===== config.mk =====
export PLATFORM = ihp-sg13g2
export DESIGN_NAME = random_level_player
export DESIGN_NICKNAME = d
export VERILOG_FILES = /design/src/rtl/random_level_player.sv
export SDC_FILE = /design/constraint.sdc
export NUM_CORES = 1
export LEC_CHECK = 0
export ABC_AREA = 1
export BUFFER_PORTS_ARGS = -buffer_cell sg13g2_buf_2
export CORE_MARGIN = 35
export CORE_UTILIZATION = 53
export DETAILED_ROUTE_END_ITERATION = 8
export GPL_ROUTABILITY_DRIVEN = 0
export HOLD_SLACK_MARGIN = 0.02
export MAX_ROUTING_LAYER = Metal4
export PLACE_DENSITY = 0.87
export SLEW_MARGIN = 10
export SYNTH_ARGS = -nofsm -noshare
export SYNTH_HDL_FRONTEND = slang
export SYNTH_SLANG_ARGS = --single-unit
export TNS_END_PERCENT = 30

===== constraint.sdc =====
create_clock -name clk -period 2 [get_ports clk]
set_clock_uncertainty 0.05 [all_clocks]
set_input_delay 0.1 -clock clk [delete_from_list [all_inputs] [get_ports clk]]
set_output_delay 0.1 -clock clk [all_outputs]
set_load 0.005 [all_outputs]

===== src/rtl/random_level_player.sv =====
// random_level_player
//   Plays one of 2^SEG_BITS equal-length segments of an external synchronous
//   waveform ROM.
//   - The offset inside the segment advances by 'step' on every enabled cycle.
//   - When the offset wraps past the end of the segment it may pick a new
//     segment. The choice is fixed, sequential, or taken from an internal
//     LFSR, and it is made after 'dwell' extra passes.
//   - The ROM word drives two DAC channels. Channel 2 can be inverted.
//
// Ports
//   clk, rst_n         sample clock, asynchronous active-low reset
//   en                 play enable (low = hold everything)
//   mode               0 fixed, 1 sequential, 2/3 random
//   seg_sel            segment used in fixed mode
//   step               offset increment per enabled cycle
//   dwell              extra full passes before a reselect
//   seed_load, seed    LFSR load strobe / value (0 loads 1)
//   ch2_inv            invert channel 2
//   rom_addr, rom_data ROM address out / data in (1-cycle ROM latency)
//   da1_data, da2_data DAC samples, da_valid marks samples fetched with en=1
//   seg_cur            segment currently addressed
//   seg_switch         one-cycle pulse when rom_addr enters a reselected segment
module random_level_player #(
   parameter int DATA_W   = 14,
   parameter int ADDR_W   = 10,
   parameter int SEG_BITS = 2,
   parameter int DWELL_W  = 8,
   parameter int LFSR_W   = 16,
   parameter logic [LFSR_W-1:0] SEED = 16'hACE1
) (
   input  logic                         clk,
   input  logic                         rst_n,
   input  logic                         en,
   input  logic [1:0]                   mode,
   input  logic [SEG_BITS-1:0]          seg_sel,
   input  logic [ADDR_W-SEG_BITS-1:0]   step,
   input  logic [DWELL_W-1:0]           dwell,
   input  logic                         seed_load,
   input  logic [LFSR_W-1:0]            seed,
   input  logic                         ch2_inv,
   output logic [ADDR_W-1:0]            rom_addr,
   input  logic [DATA_W-1:0]            rom_data,
   output logic [DATA_W-1:0]            da1_data,
   output logic [DATA_W-1:0]            da2_data,
   output logic                         da_valid,
   output logic [SEG_BITS-1:0]          seg_cur,
   output logic                         seg_switch
);

   localparam int OFF_W = ADDR_W - SEG_BITS;

   // Fibonacci tap masks (bit t-1 set for tap x^t) of maximal-length
   // polynomials. Widths without a table entry fall back to x^w + x^(w-1),
   // which is not maximal for every w.
   function automatic logic [LFSR_W-1:0] tap_mask(input int w);
      logic [63:0] m;
      case (w)
         2:  m = 64'h3;
         3:  m = 64'h6;
         4:  m = 64'hC;
         5:  m = 64'h14;
         6:  m = 64'h30;
         7:  m = 64'h60;
         8:  m = 64'hB8;
         9:  m = 64'h110;
         10: m = 64'h240;
         11: m = 64'h500;
         12: m = 64'h829;
         13: m = 64'h100D;
         14: m = 64'h2015;
         15: m = 64'h6000;
         16: m = 64'hB400;
         17: m = 64'h12000;
         18: m = 64'h20400;
         19: m = 64'h40023;
         20: m = 64'h90000;
         24: m = 64'hE10000;
         32: m = 64'h80200003;
         default: m = (64'd1 << (w - 1)) | (64'd1 << (w - 2));
      endcase
      return m[LFSR_W-1:0];
   endfunction

   localparam logic [LFSR_W-1:0] TAPS = tap_mask(LFSR_W);

   typedef enum logic {IDLE, PLAY} state_t;
   state_t state;

   logic [OFF_W-1:0]    off_q, off_d;
   logic [SEG_BITS-1:0] seg_q, seg_d, next_seg;
   logic [DWELL_W-1:0]  pass_q, pass_d;
   logic [LFSR_W-1:0]   lfsr_q, lfsr_d;
   logic                sw_q, sw_d;
   logic [1:0]          vld_pipe_q, vld_pipe_d;
   logic [DATA_W-1:0]   da1_q, da1_d, da2_q, da2_d;
   logic [OFF_W:0]      sum;
   logic                fb;

   // The play state is simply 'en'. Nothing is latched across cycles, so
   // there is no state register, only this decode.
   assign state = en ? PLAY : IDLE;

   always_comb begin
      sum = {1'b0, off_q} + {1'b0, step};
      fb  = ^(lfsr_q & TAPS);

      case (mode)
         2'd0:    next_seg = seg_sel;
         2'd1:    next_seg = seg_q + SEG_BITS'(1);
         default: next_seg = lfsr_q[SEG_BITS-1:0];   // pre-shift, pre-load value
      endcase

      off_d  = off_q;
      seg_d  = seg_q;
      pass_d = pass_q;
      lfsr_d = lfsr_q;
      sw_d   = 1'b0;

      if (state == PLAY) begin
         lfsr_d = {lfsr_q[LFSR_W-2:0], fb};
         if (!sum[OFF_W]) begin
            off_d = sum[OFF_W-1:0];
         end else begin
            // A wrap discards the residue, so every pass starts at offset 0.
            off_d = '0;
            if (pass_q < dwell) begin
               pass_d = pass_q + DWELL_W'(1);
            end else begin
               pass_d = '0;
               seg_d  = next_seg;
               sw_d   = 1'b1;
            end
         end
      end

      // A load wins over the shift. A zero load would lock the LFSR up.
      if (seed_load)
         lfsr_d = (seed == '0) ? LFSR_W'(1) : seed;

      // Two stages: one for the ROM read latency and one for the DAC register.
      vld_pipe_d = {vld_pipe_q[0], en};

      da1_d = da1_q;
      da2_d = da2_q;
      if (vld_pipe_q[0]) begin
         da1_d = rom_data;
         da2_d = ch2_inv ? ~rom_data : rom_data;
      end
   end

   always_ff @(posedge clk or negedge rst_n) begin
      if (!rst_n) begin
         off_q      <= '0;
         seg_q      <= '0;
         pass_q     <= '0;
         lfsr_q     <= SEED;
         sw_q       <= 1'b0;
         vld_pipe_q <= '0;
         da1_q      <= '0;
         da2_q      <= '0;
      end else begin
         off_q      <= off_d;
         seg_q      <= seg_d;
         pass_q     <= pass_d;
         lfsr_q     <= lfsr_d;
         sw_q       <= sw_d;
         vld_pipe_q <= vld_pipe_d;
         da1_q      <= da1_d;
         da2_q      <= da2_d;
      end
   end

   assign rom_addr   = {seg_q, off_q};
   assign seg_cur    = seg_q;
   assign seg_switch = sw_q;
   assign da_valid   = vld_pipe_q[1];
   assign da1_data   = da1_q;
   assign da2_data   = da2_q;

endmodule


==> results of run 1 <==
## registers in the layout, indices dropped and copies added (netlist names)
register and cells:
da1_data 14, da2_data 14, lfsr_q 16, off_q 8, pass_q 8, seg_cur 2
seg_switch 1, vld_pipe_q 2
## per-layer routing
| metal | track usage (%) | wire length (um) | up-vias |
|---|---|---|---|
| Metal1 | - | - | 1600 |
| Metal2 | 16.7 | 7910 | 1367 |
| Metal3 | 9.65 | 6200 | 107 |
| Metal4 | 0 | 509 | 0 |
| Metal5 | - | 0 | - |
## cell families after synthesis
family,after synthesis
xor+xnor,27
flops,65
simple gates,123
compound gates,81
mux,14
buf+inv,51
## power by group
group | switching, uW | internal (uW) | total [uW]
Combinational | 395 | 363 | 759
Sequential | 104 | 2010 | 2120
Clock | 371 | 624 | 995
## metrics by stage
stage | cell area (um^2) | setup WS [ns] | total power, uW | hold WS, ns
finish | 8030 | 0.337 | 3870 | 0.0559
global route | 8030 | 0.169 | 4040 | 0.0560
CTS | 8030 | 0.337 | 3890 | 0.0398
detailed placement | 6910 | 0.351 | 2830 | 0.213
global placement | 6910 | 0.442 | 2800 | 0.217
floorplan | 5950 | 0.556 | 2550 | 0.0822
## final cells by class
class | instances | area, um^2
flip-flops and latches | 65 | 3180
fillers | 452 | 2750
multi-input cells | 245 | 2440
repair buffers | 167 | 1740
clock buffers | 17 | 392
inverters | 34 | 185
clock inverters | 15 | 81.6
## worst max-delay path, stage by stage (launching register included)
cell and delay [ns]:
dfrbpq_1 0.21, nand2_2 0.08, o21ai_1 0.19, nand2_2 0.08
nand2_2 0.05, nand2_2 0.05, nand2_2 0.04, nand2_2 0.05
nand2_2 0.04, nand2_2 0.05, nand2_2 0.05, nand2_2 0.05
nand2_2 0.05, nand2_2 0.05, nand2_2 0.08, nand2_2 0.11
buf_1 0.16, o21ai_1 0.11
## placed cells by master (no fill, tap or decap)
master / count
a21oi_1: 30
nor3_1: 3
nand2b_1: 2
dfrbpq_1: 65
a22oi_1: 14
inv_1: 49
xor2_1: 6
buf_2: 96
dlygate4sd3_1: 39
xnor2_1: 21
nor2b_1: 6
nand3b_1: 2
a21o_1: 5
o21ai_1: 31
mux2_1: 14
nand3_1: 9
nor2_1: 27
buf_4: 1
a221oi_1: 1
buf_1: 32
nand4_1: 3
nand2_1: 54
nand2_2: 14
buf_8: 16
nor4_1: 3
## worst paths after layout
check                                                end  slack [ns]  cells after the start
worst max-delay path               pass_q[6]$_DFFE_PN0P_        0.34                     17
worst min-delay path               pass_q[7]$_DFFE_PN0P_        0.06                      5
worst max register to register     pass_q[6]$_DFFE_PN0P_        0.34                     17
worst min register to register     lfsr_q[7]$_DFFE_PN1P_        0.25                      2
max in group asynchronous       da1_data[12]$_DFFE_PN0P_        0.94                      5
min in group asynchronous          lfsr_q[7]$_DFFE_PN1P_        0.33                      2
==> metrics.cfg, run 1 <==
[floorplan]
area_enclosed_by_the_die_boundary_um2 = 31000
core.rowCount = 27
floorplan.die.width_um = 176
pin_count = 97
initial_util_pct = 55.2
chipHeight_um = 176
tapcell.inserted = 0
placeableCoreArea_um2 = 10800

[yosys]
post_synthesis_compound_gate_area_fraction_pct = 13.2
synth_cells = 361
ys_ff_latch = 65
yosys_warnings = 1
ys_top_cells_by_area = dfrbpq_1 54%, nand2_1 6.6%, xnor2_1 5.1%
post_synth_mux_area_share_pct = 4.27
synth.top_cells.by_count = 65 x dfrbpq_1, 54 x nand2_1, 34 x inv_1, 31 x o21ai_1, 30 x a21oi_1
synthesized_area_fraction_occupied_by_xor_and_xnor_cells_pct = 6.59
post-synth-top-area-fraction_pct = 53.5
synth_nets = 416
avg_inst_size_synth_um2 = 16.5
yosys.area_share.simple_pct = 17.0
yosysTopAreaCell = dfrbpq_1
main_synth_ff_type = dfrbpq_1
synth_comb_area_leader = simple AND/OR/NAND/NOR gates
synth_sequential_area_ratio_pct = 53.5
synth.most_common_cell = dfrbpq_1
mappedNetlistArea_um2 = 5950
synth.distinct_cells = 22

[worst_setup_path]
end_kind = flop
arrival_time_of_data_at_the_critical_path_endpoint_ns = 1.81
path_class = reg2reg
timing.critical_path.from = off_q[0]$_DFFE_PN0P_
crit_path_start_kind = flop
rr_startpoint = off_q[0]$_DFFE_PN0P_
critPathMaxFanout = 8
cp_data_required_time_ns = 2.15

[run_status]
run_status = finished with violations
violations = max-fanout violations

[clock_network]
clk_latency_ns = 0.33
cts_sink_count = 65
cts_resized = 0
cts_hold_buf = 39
htreeDepth = 4
post-cts-setup-buffers = 0
cts_buffers = 17
clk_pin_slew_worst_paths_ns = 0.03
cts_max_path_buffers = 2
clock_root_buffer = buf_4
cts_tree = done

[detailed_routing]
routed_wire_length_per_instance_um = 26.9
post-route-drc-count = 0
detail_route.vias_per_cell = 5.66
number_of_routed_nets_with_antenna_violations = 0
first_iter_violations = 217
detailedRoute.firstPassIterationCount = 4
wirelength_um = 14600
count_of_vias_placed_by_the_detailed_router = 3074

[sta]
final-hold-violation-count = 0
setup-violations-final = 0
drv_fanout = 1
max_slew.worst_pin.slew_ns = 0.248
fin_crit_ns = 1.66
timing.final.max_slew_violations = 0
achievable-frequency_mhz = 601
ratio_of_final_minimum_period_to_clock_period_pct = 83.2
slew-limit-headroom_pct = 90.1
unrepaired_setup_endpoints_after_global_routing = false
setup_total_negative_slack_ns = 0

[min_path]
min-delay-path-class = in2reg
min_from = dwell[7]

[final_layout]
drive_above_1_share_pct = 23.4
finalNetCount = 585
stdcell_count = 543
antenna_cells = 0
area.growth.synth_to_final_pct = 34.8
finish.utilization_pct = 74.5

[global_routing]
groute.usage.overall_pct = 8.84
number_of_antenna_violations_at_the_first_check_in_global_routing = 0
grt_pass1_vias = 3047
grt_residual_overflow = 0
grt_max_degree = 17
grt_first_pass_wirelength_um = 22000

[job]
max_cap_violations = 0

[placed_design]
place.detailed.instances = 472
hpwlAfterDp_um = 10900
io_buffers = 96

[pwr]
vdd.ir_drop.worst_v = 0.00386
pwr_density_cell_nw_per_um2 = 482
p_leak_uw = 0.240

Power figures use the tool's default switching activity.
==> run 2: changes to the inputs <==
- clock period: 2 -> 1.61 ns (I/O delays scaled with it)
==> metrics.cfg, run 2 (synthesis results as in run 1) <==
[worst_setup_path]
cp_data_required_time_ns = 1.77  ; -0.38 ns
cpMaxStageDelayCell = dfrbpq_2
end_kind = flop
cp_num_buf_inv = 1  ; unchanged
arrival_time_of_data_at_the_critical_path_endpoint_ns = 1.74  ; -0.07 ns
path_common_cell = nand2_2
timing.critical_path.max_delay_family = simple AND/OR/NAND/NOR gates
worstPathCellList = nand2_2 -> o21ai_1 -> nand2_2 -> nand2_2 -> nand2_2 -> nand2_2 -> nand2_2 -> nand2_2 -> nand2_2 -> nand2_2 -> nand2_2 -> nand2_2 -> nand2_2 -> nand2_2 -> buf_1 -> nand3_1 -> nand2_1 -> nand2_1
crit_path_start_kind = flop
path_class = reg2reg
critPathMaxFanout = 5  ; -3
critical_path_s_largest_stage_delay_ns = 0.20  ; about the same

[final_layout]
drive_above_1_share_pct = 24.0  ; +0.62 points
finish.utilization_pct = 75.7  ; +1.2 points
layout_commonest_cell = buf_2
final_cell_mix = 96 x buf_2, 63 x dfrbpq_1, 52 x nand2_1
stdcell_area_um2 = 8160  ; +1.7%
antenna_cells = 0  ; unchanged
area.growth.synth_to_final_pct = 37.1
largest_reg_flops = 16  ; unchanged
finalNetCount = 596  ; +1.9%
largest_register = lfsr_q

[sta]
final-hold-violation-count = 0  ; unchanged
setup-violations-final = 0  ; unchanged
timing.final.max_slew_violations = 0  ; unchanged
drv_fanout = 1  ; unchanged
slew-limit-headroom_pct = 89.8  ; -0.34 points
achievable-frequency_mhz = 633  ; +5.3%
unrepaired_setup_endpoints_after_global_routing = true
fin_crit_ns = 1.58  ; -0.0841 ns
ratio_of_final_minimum_period_to_clock_period_pct = 98.1  ; +15 points
max_slew.worst_pin.slew_ns = 0.257  ; +0.00850 ns

[floorplan]
initial_util_pct = 55.2  ; unchanged
tapcell.inserted = 0  ; unchanged
floorplan.die.width_um = 176  ; unchanged
chipHeight_um = 176  ; unchanged
pin_count = 97  ; unchanged
placeableCoreArea_um2 = 10800  ; unchanged
area_enclosed_by_the_die_boundary_um2 = 31000  ; unchanged
core.rowCount = 27  ; unchanged

[clock_network]
cts_sink_count = 65  ; unchanged
clk_latency_ns = 0.33  ; about the same
cts_max_path_buffers = 2  ; unchanged
cts_buffers = 17  ; unchanged
cts_tree = done
htreeDepth = 4  ; unchanged
clk_pin_slew_worst_paths_ns = 0.03  ; about the same
clock_root_buffer = buf_4

[pwr]
power.total_uw = 4910  ; +27%
p_leak_uw = 0.236  ; -1.6%
pwr_density_cell_nw_per_um2 = 602  ; +25%
vdd.ir_drop.worst_v = 0.00551  ; +43%

[detailed_routing]
detailedRoute.firstPassIterationCount = 4  ; unchanged
number_of_routed_nets_with_antenna_violations = 0  ; unchanged
routed_wire_length_per_instance_um = 27.1  ; +0.60%
count_of_vias_placed_by_the_detailed_router = 3115  ; +1.3%
detail_route.vias_per_cell = 5.62  ; -0.68%
first_iter_violations = 159  ; -27%
wirelength_um = 15000  ; +2.6%
routedLengthmetal2_um = 8070  ; +1.9%
route.metal3.wl_um = 6420  ; +3.6%
wl_metal4_um = 521  ; +2.4%
post-route-drc-count = 0  ; unchanged

[job]
max_cap_violations = 0  ; unchanged

[run_status]
violations = max-fanout violations
run_status = finished with violations

[placed_design]
io_buffers = 96  ; unchanged
place_area_um2 = 6920  ; +0.10%
hpwlAfterDp_um = 11000  ; +0.39%

[min_path]
min-delay-path-class = in2reg

[global_routing]
grt_max_degree = 17  ; unchanged
grt_first_pass_wirelength_um = 21700  ; -1.6%
number_of_antenna_violations_at_the_first_check_in_global_routing = 0  ; unchanged
grt_residual_overflow = 0  ; unchanged
groute.usage.overall_pct = 8.68  ; -0.16 points
grt_pass1_vias = 3120  ; +2.4%

-- run 2: changes by cell type in the layout (fill, tap and decap cells not counted) --
cell,previous run,this run
dlygate4sd3_1,39,40
dfrbpq_1,65,63
nand2_1,54,52
buf_8,16,18
dfrbpq_2,0,2
nand2_2,14,16
buf_1,32,40
-- run 2: report_power, final --
group	total, uW	internal [uW]	switching, uW
Clock	1250	775	478
Combinational	1030	511	516
Sequential	2630	2500	130
Total	4910	3790	1120
-- run 2: worst paths after layout --
path / start / to / cells past startpoint / slack [ns]
min reg2reg: da2_data[2]$_DFFE_PN0P_ / da2_data[2]$_DFFE_PN0P_ / 2 / 0.24
min in group asynchronous: rst_n / lfsr_q[12]$_DFFE_PN0P_ / 2 / 0.30
max reg2reg: off_q[0]$_DFFE_PN0P_ / seg_cur[1]$_DFFE_PN0P_ / 18 / 0.03
max: off_q[0]$_DFFE_PN0P_ / seg_cur[1]$_DFFE_PN0P_ / 18 / 0.03
max in group asynchronous: rst_n / da2_data[6]$_DFFE_PN0P_ / 4 / 0.71
min: step[7] / off_q[7]$_DFFE_PN0P_ / 5 / 0.04
-- run 2: routing by layer --
layer   vias to the layer above  global-route usage [%]  part of all wire (%)
Metal3                       90                    9.75                    43
Metal4                        0                       0                   3.5
Metal1                     1623                       -                     -
Metal5                        -                       -                     0
Metal2                     1402                    16.0                    54
-- run 2: worst register-to-register path, stage delays in order, from the launching register on --
cell and delay [ns]:
dfrbpq_2 0.20, nand2_2 0.06, o21ai_1 0.17, nand2_2 0.09, nand2_2 0.05, nand2_2 0.05
nand2_2 0.05, nand2_2 0.05, nand2_2 0.04, nand2_2 0.05, nand2_2 0.04, nand2_2 0.05
nand2_2 0.05, nand2_2 0.05, nand2_2 0.06, buf_1 0.08, nand3_1 0.13, nand2_1 0.09
nand2_1 0.06
-- run 2: area by class of cell --
type / instances / area, um^2
fillers: 433 / 2620
clock inverters: 15 / 81.6
repair buffers: 178 / 1860
clock buffers: 17 / 392
multi-input cells: 245 / 2450
inverters: 34 / 185
flip-flops and latches: 65 / 3190
-- run 2: timing repair --
item                                    in CTS  in global routing
endpoints found under the hold margin       49                  0
setup buffers                                0                 10
resized for setup                            0                  9
hold buffers                                40                  0
pin swaps                                    1                  5
endpoints found under the setup margin       1                 14
gates cloned                                 0                  0
-- run 2: metrics by stage --
step	hold WS (ns)	worst slack [ns]	setup TNS, ns	std cells
finish	0.0383	0.0306	0	554
global route	0.0339	-0.0872	-0.871	554
CTS	0.0231	0.00496	0	545
detailed placement	0.195	-0.00881	-0.00881	473
global placement	0.195	0.0938	0	473
floorplan	0.0627	0.166	0	361
==> run 3: changes to the inputs <==
- ABC_AREA: 1 -> not set
- CORE_UTILIZATION: 53 -> 54
- PLACE_DENSITY: 0.87 -> 0.88
==> metrics.cfg, run 3 <==
[run_status]
run_status = finished with violations
violations = max-fanout violations

[sta]
ratio_of_final_minimum_period_to_clock_period_pct = 97.6  ; -0.53 points
slew-limit-headroom_pct = 89.7  ; about the same
timing.final.max_slew_violations = 0  ; unchanged
drv_fanout = 1  ; unchanged
timing.hold.ws_ns = 0.0489  ; +0.0106 ns
final-hold-violation-count = 0  ; unchanged
max_slew.worst_pin.slew_ns = 0.259  ; +0.00185 ns
achievable-frequency_mhz = 637  ; +0.55%
fin_crit_ns = 1.57  ; -0.00858 ns
setup_total_negative_slack_ns = 0  ; unchanged
setup-violations-final = 0  ; unchanged

[worst_setup_path]
end_kind = flop
worstPathCellList = dlygate4sd3_1 -> buf_2 -> nor4_1 -> nand4_1 -> nand3b_1 -> dlygate4sd3_1 -> o21ai_1 -> dlygate4sd3_1
cp_num_buf_inv = 4  ; +3
critPathMaxFanout = 2  ; -3
critical_path_s_largest_stage_delay_ns = 0.38  ; +0.18 ns
path_class = in2reg
path_common_cell = dlygate4sd3_1
cpMaxStageDelayCell = dlygate4sd3_1
timing.critical_path.max_delay_family = buffers and inverters
arrival_time_of_data_at_the_critical_path_endpoint_ns = 1.73  ; about the same
cp_data_required_time_ns = 1.77  ; about the same
crit_path_start_kind = input pin

[yosys]
ys_top_cells_by_area = dfrbpq_1 50%, mux2_1 6.5%, a21oi_1 5.6%
synth_cells = 380  ; +5.3%
yosys_warnings = 1  ; unchanged
synth.distinct_cells = 33  ; +50%
post-synth-top-area-fraction_pct = 50.0  ; -3.5 points
synth.most_common_cell = dfrbpq_1
mappedNetlistArea_um2 = 6370  ; +7.1%
synth_nets = 435  ; +4.6%
synth_sequential_area_ratio_pct = 50.0  ; -3.5 points
avg_inst_size_synth_um2 = 16.8  ; +1.7%
main_synth_ff_type = dfrbpq_1
yosysTopAreaCell = dfrbpq_1
ys_ff_latch = 65  ; unchanged
synth.top_cells.by_count = 65 x dfrbpq_1, 39 x a21oi_1, 38 x o21ai_1, 33 x nor2_1, 25 x nand2_1

[pwr]
p_leak_uw = 0.234  ; -0.85%
share_clk_of_total_power_pct = 23.5  ; -2.0 points
share_seq_of_total_power_pct = 51.5  ; -2.1 points
power_report.internal_total_uw = 4030  ; +6.2%
power_switching_uw = 1410  ; +25%
pwr_density_cell_nw_per_um2 = 635  ; +5.5%
swShare_pct = 25.9  ; +3.0 points
combinationalPowerShare_pct = 25.0  ; +4.1 points
vdd.ir_drop.worst_v = 0.00921  ; +67%
power.total_uw = 5430  ; +11%

[clock_network]
htreeDepth = 4  ; unchanged
clk_latency_ns = 0.33  ; about the same
cts_max_path_buffers = 2  ; unchanged
cts_buffers = 17  ; unchanged
cts_tree = done
cts_sink_count = 65  ; unchanged
clk_pin_slew_worst_paths_ns = 0.03  ; about the same
clock_root_buffer = buf_4

[final_layout]
final_cell_mix = 98 x buf_2, 64 x dfrbpq_1, 44 x dlygate4sd3_1
area.growth.synth_to_final_pct = 34.2
largest_register = lfsr_q
layout_commonest_cell = buf_2
antenna_cells = 0  ; unchanged
largest_reg_flops = 16  ; unchanged
finalNetCount = 610  ; +2.3%
finish.utilization_pct = 77.2  ; +1.5 points
drive_above_1_share_pct = 22.0  ; -2.0 points

[floorplan]
pin_count = 97  ; unchanged
core.rowCount = 27  ; unchanged
placeableCoreArea_um2 = 11100  ; +2.7%
chipHeight_um = 179  ; +1.5%
tapcell.inserted = 0  ; unchanged
floorplan.die.width_um = 179  ; +1.5%
area_enclosed_by_the_die_boundary_um2 = 31900  ; +3.1%
initial_util_pct = 57.6  ; +2.3 points

[detailed_routing]
count_of_vias_placed_by_the_detailed_router = 3579  ; +15%
detailedRoute.firstPassIterationCount = 5  ; +1
routed_wire_length_per_instance_um = 31.1  ; +15%
first_iter_violations = 350  ; +120%
detail_route.vias_per_cell = 6.30  ; +12%
post-route-drc-count = 0  ; unchanged
wirelength_um = 17600  ; +18%
number_of_routed_nets_with_antenna_violations = 0  ; unchanged

[placed_design]
io_buffers = 96  ; unchanged
hpwlAfterDp_um = 12100  ; +11%

[min_path]
min-delay-path-class = in2reg

[global_routing]
grt_first_pass_wirelength_um = 26000  ; +20%
grt_max_degree = 17  ; unchanged
grt_residual_overflow = 0  ; unchanged
groute.usage.overall_pct = 10.2  ; +1.5 points
number_of_antenna_violations_at_the_first_check_in_global_routing = 0  ; unchanged
grt_pass1_vias = 3490  ; +12%

[job]
max_cap_violations = 0  ; unchanged

## run 3: cell count changes in the layout (fill, tap and decap cells not counted), moves of 5 or more
cell	previous run	this run
nand2_1	52	25
inv_1	49	28
nand2b_1	2	19
nand2_2	16	1
and2_1	0	9
mux2_1	14	23
a21o_1	5	13
a21oi_1	30	38
o21ai_1	31	38
buf_1	40	34
nor2_1	27	33
a221oi_1	1	6
a22oi_1	14	9
## run 3: tightest hold or removal path, stage by stage
cell and delay (ns):
buf_2 0.06, xor2_1 0.08, nor2b_1 0.07, mux2_1 0.10
## run 3: area by class of cell
cell class | instances | area (um^2)
Inverter | 13 | 70.8
Multi-Input combinational cell | 282 | 2970
Timing Repair Buffer | 176 | 1850
Clock buffer | 17 | 392
Clock inverter | 15 | 81.6
Fill cell | 418 | 2520
Sequential cell | 65 | 3190
## run 3: routing by layer
metal	global-route usage [%]	vias up	wire length [um]
Metal5	-	-	0
Metal4	0.209	0	976
Metal3	10.8	179	7540
Metal2	19.5	1657	9130
Metal1	-	1743	-
## run 3: logic make-up after synthesis
| family | count (synthesis) | share of synthesized area [%] |
|---|---|---|
| xor+xnor | 24 | 5.47 |
| flops | 65 | 50.0 |
| simple gates | 128 | 17.5 |
| buf+inv | 33 | 3.56 |
| mux | 23 | 6.55 |
| compound gates | 107 | 16.9 |
## run 3: through the flow
step | area, um^2 | cells | worst slack, ns
2_1_floorplan | 6370 | 380 | 0.301
3_3_place_gp | 7330 | 489 | 0.158
3_5_place_dp | 7330 | 489 | 0.0885
4_1_cts | 8500 | 564 | 0.0711
5_1_grt | 8550 | 568 | -0.00810
6_report | 8550 | 568 | 0.0392
## run 3: worst paths after layout
path | startpoint | to | slack [ns] | cells past startpoint
setup / recovery | seed[10] | lfsr_q[0]$_DFFE_PN1P_ | 0.04 | 8
hold / removal | step[3] | off_q[3]$_DFFE_PN0P_ | 0.05 | 4
setup reg to reg | off_q[4]$_DFFE_PN0P_ | off_q[4]$_DFFE_PN0P_ | 0.10 | 8
hold reg to reg | da2_data[1]$_DFFE_PN0P_ | da2_data[1]$_DFFE_PN0P_ | 0.25 | 2
max in group asynchronous | rst_n | da2_data[8]$_DFFE_PN0P_ | 0.68 | 4
min in group asynchronous | rst_n | seg_cur[0]$_DFFE_PN0P_ | 0.28 | 2
## run 3: what timing repair did
action | in CTS | in global routing
endpoints found under the hold margin | 52 | 1
hold buffers | 43 | 1
setup buffers | 0 | 3
setup endpoints to repair | 0 | 12
resized for setup | 0 | 3
## run 3: power by group through the flow
| stage | clock network (uW) | logic [uW] | registers (uW) |
|---|---|---|---|
| detailed placement | 0 | 1220 | 2800 |
| CTS | 1280 | 1310 | 2780 |
| global route | 1370 | 1500 | 2830 |
| global placement | 0 | 1170 | 2780 |
| finish | 1280 | 1360 | 2800 |
| floorplan | 0 | 791 | 2750 |
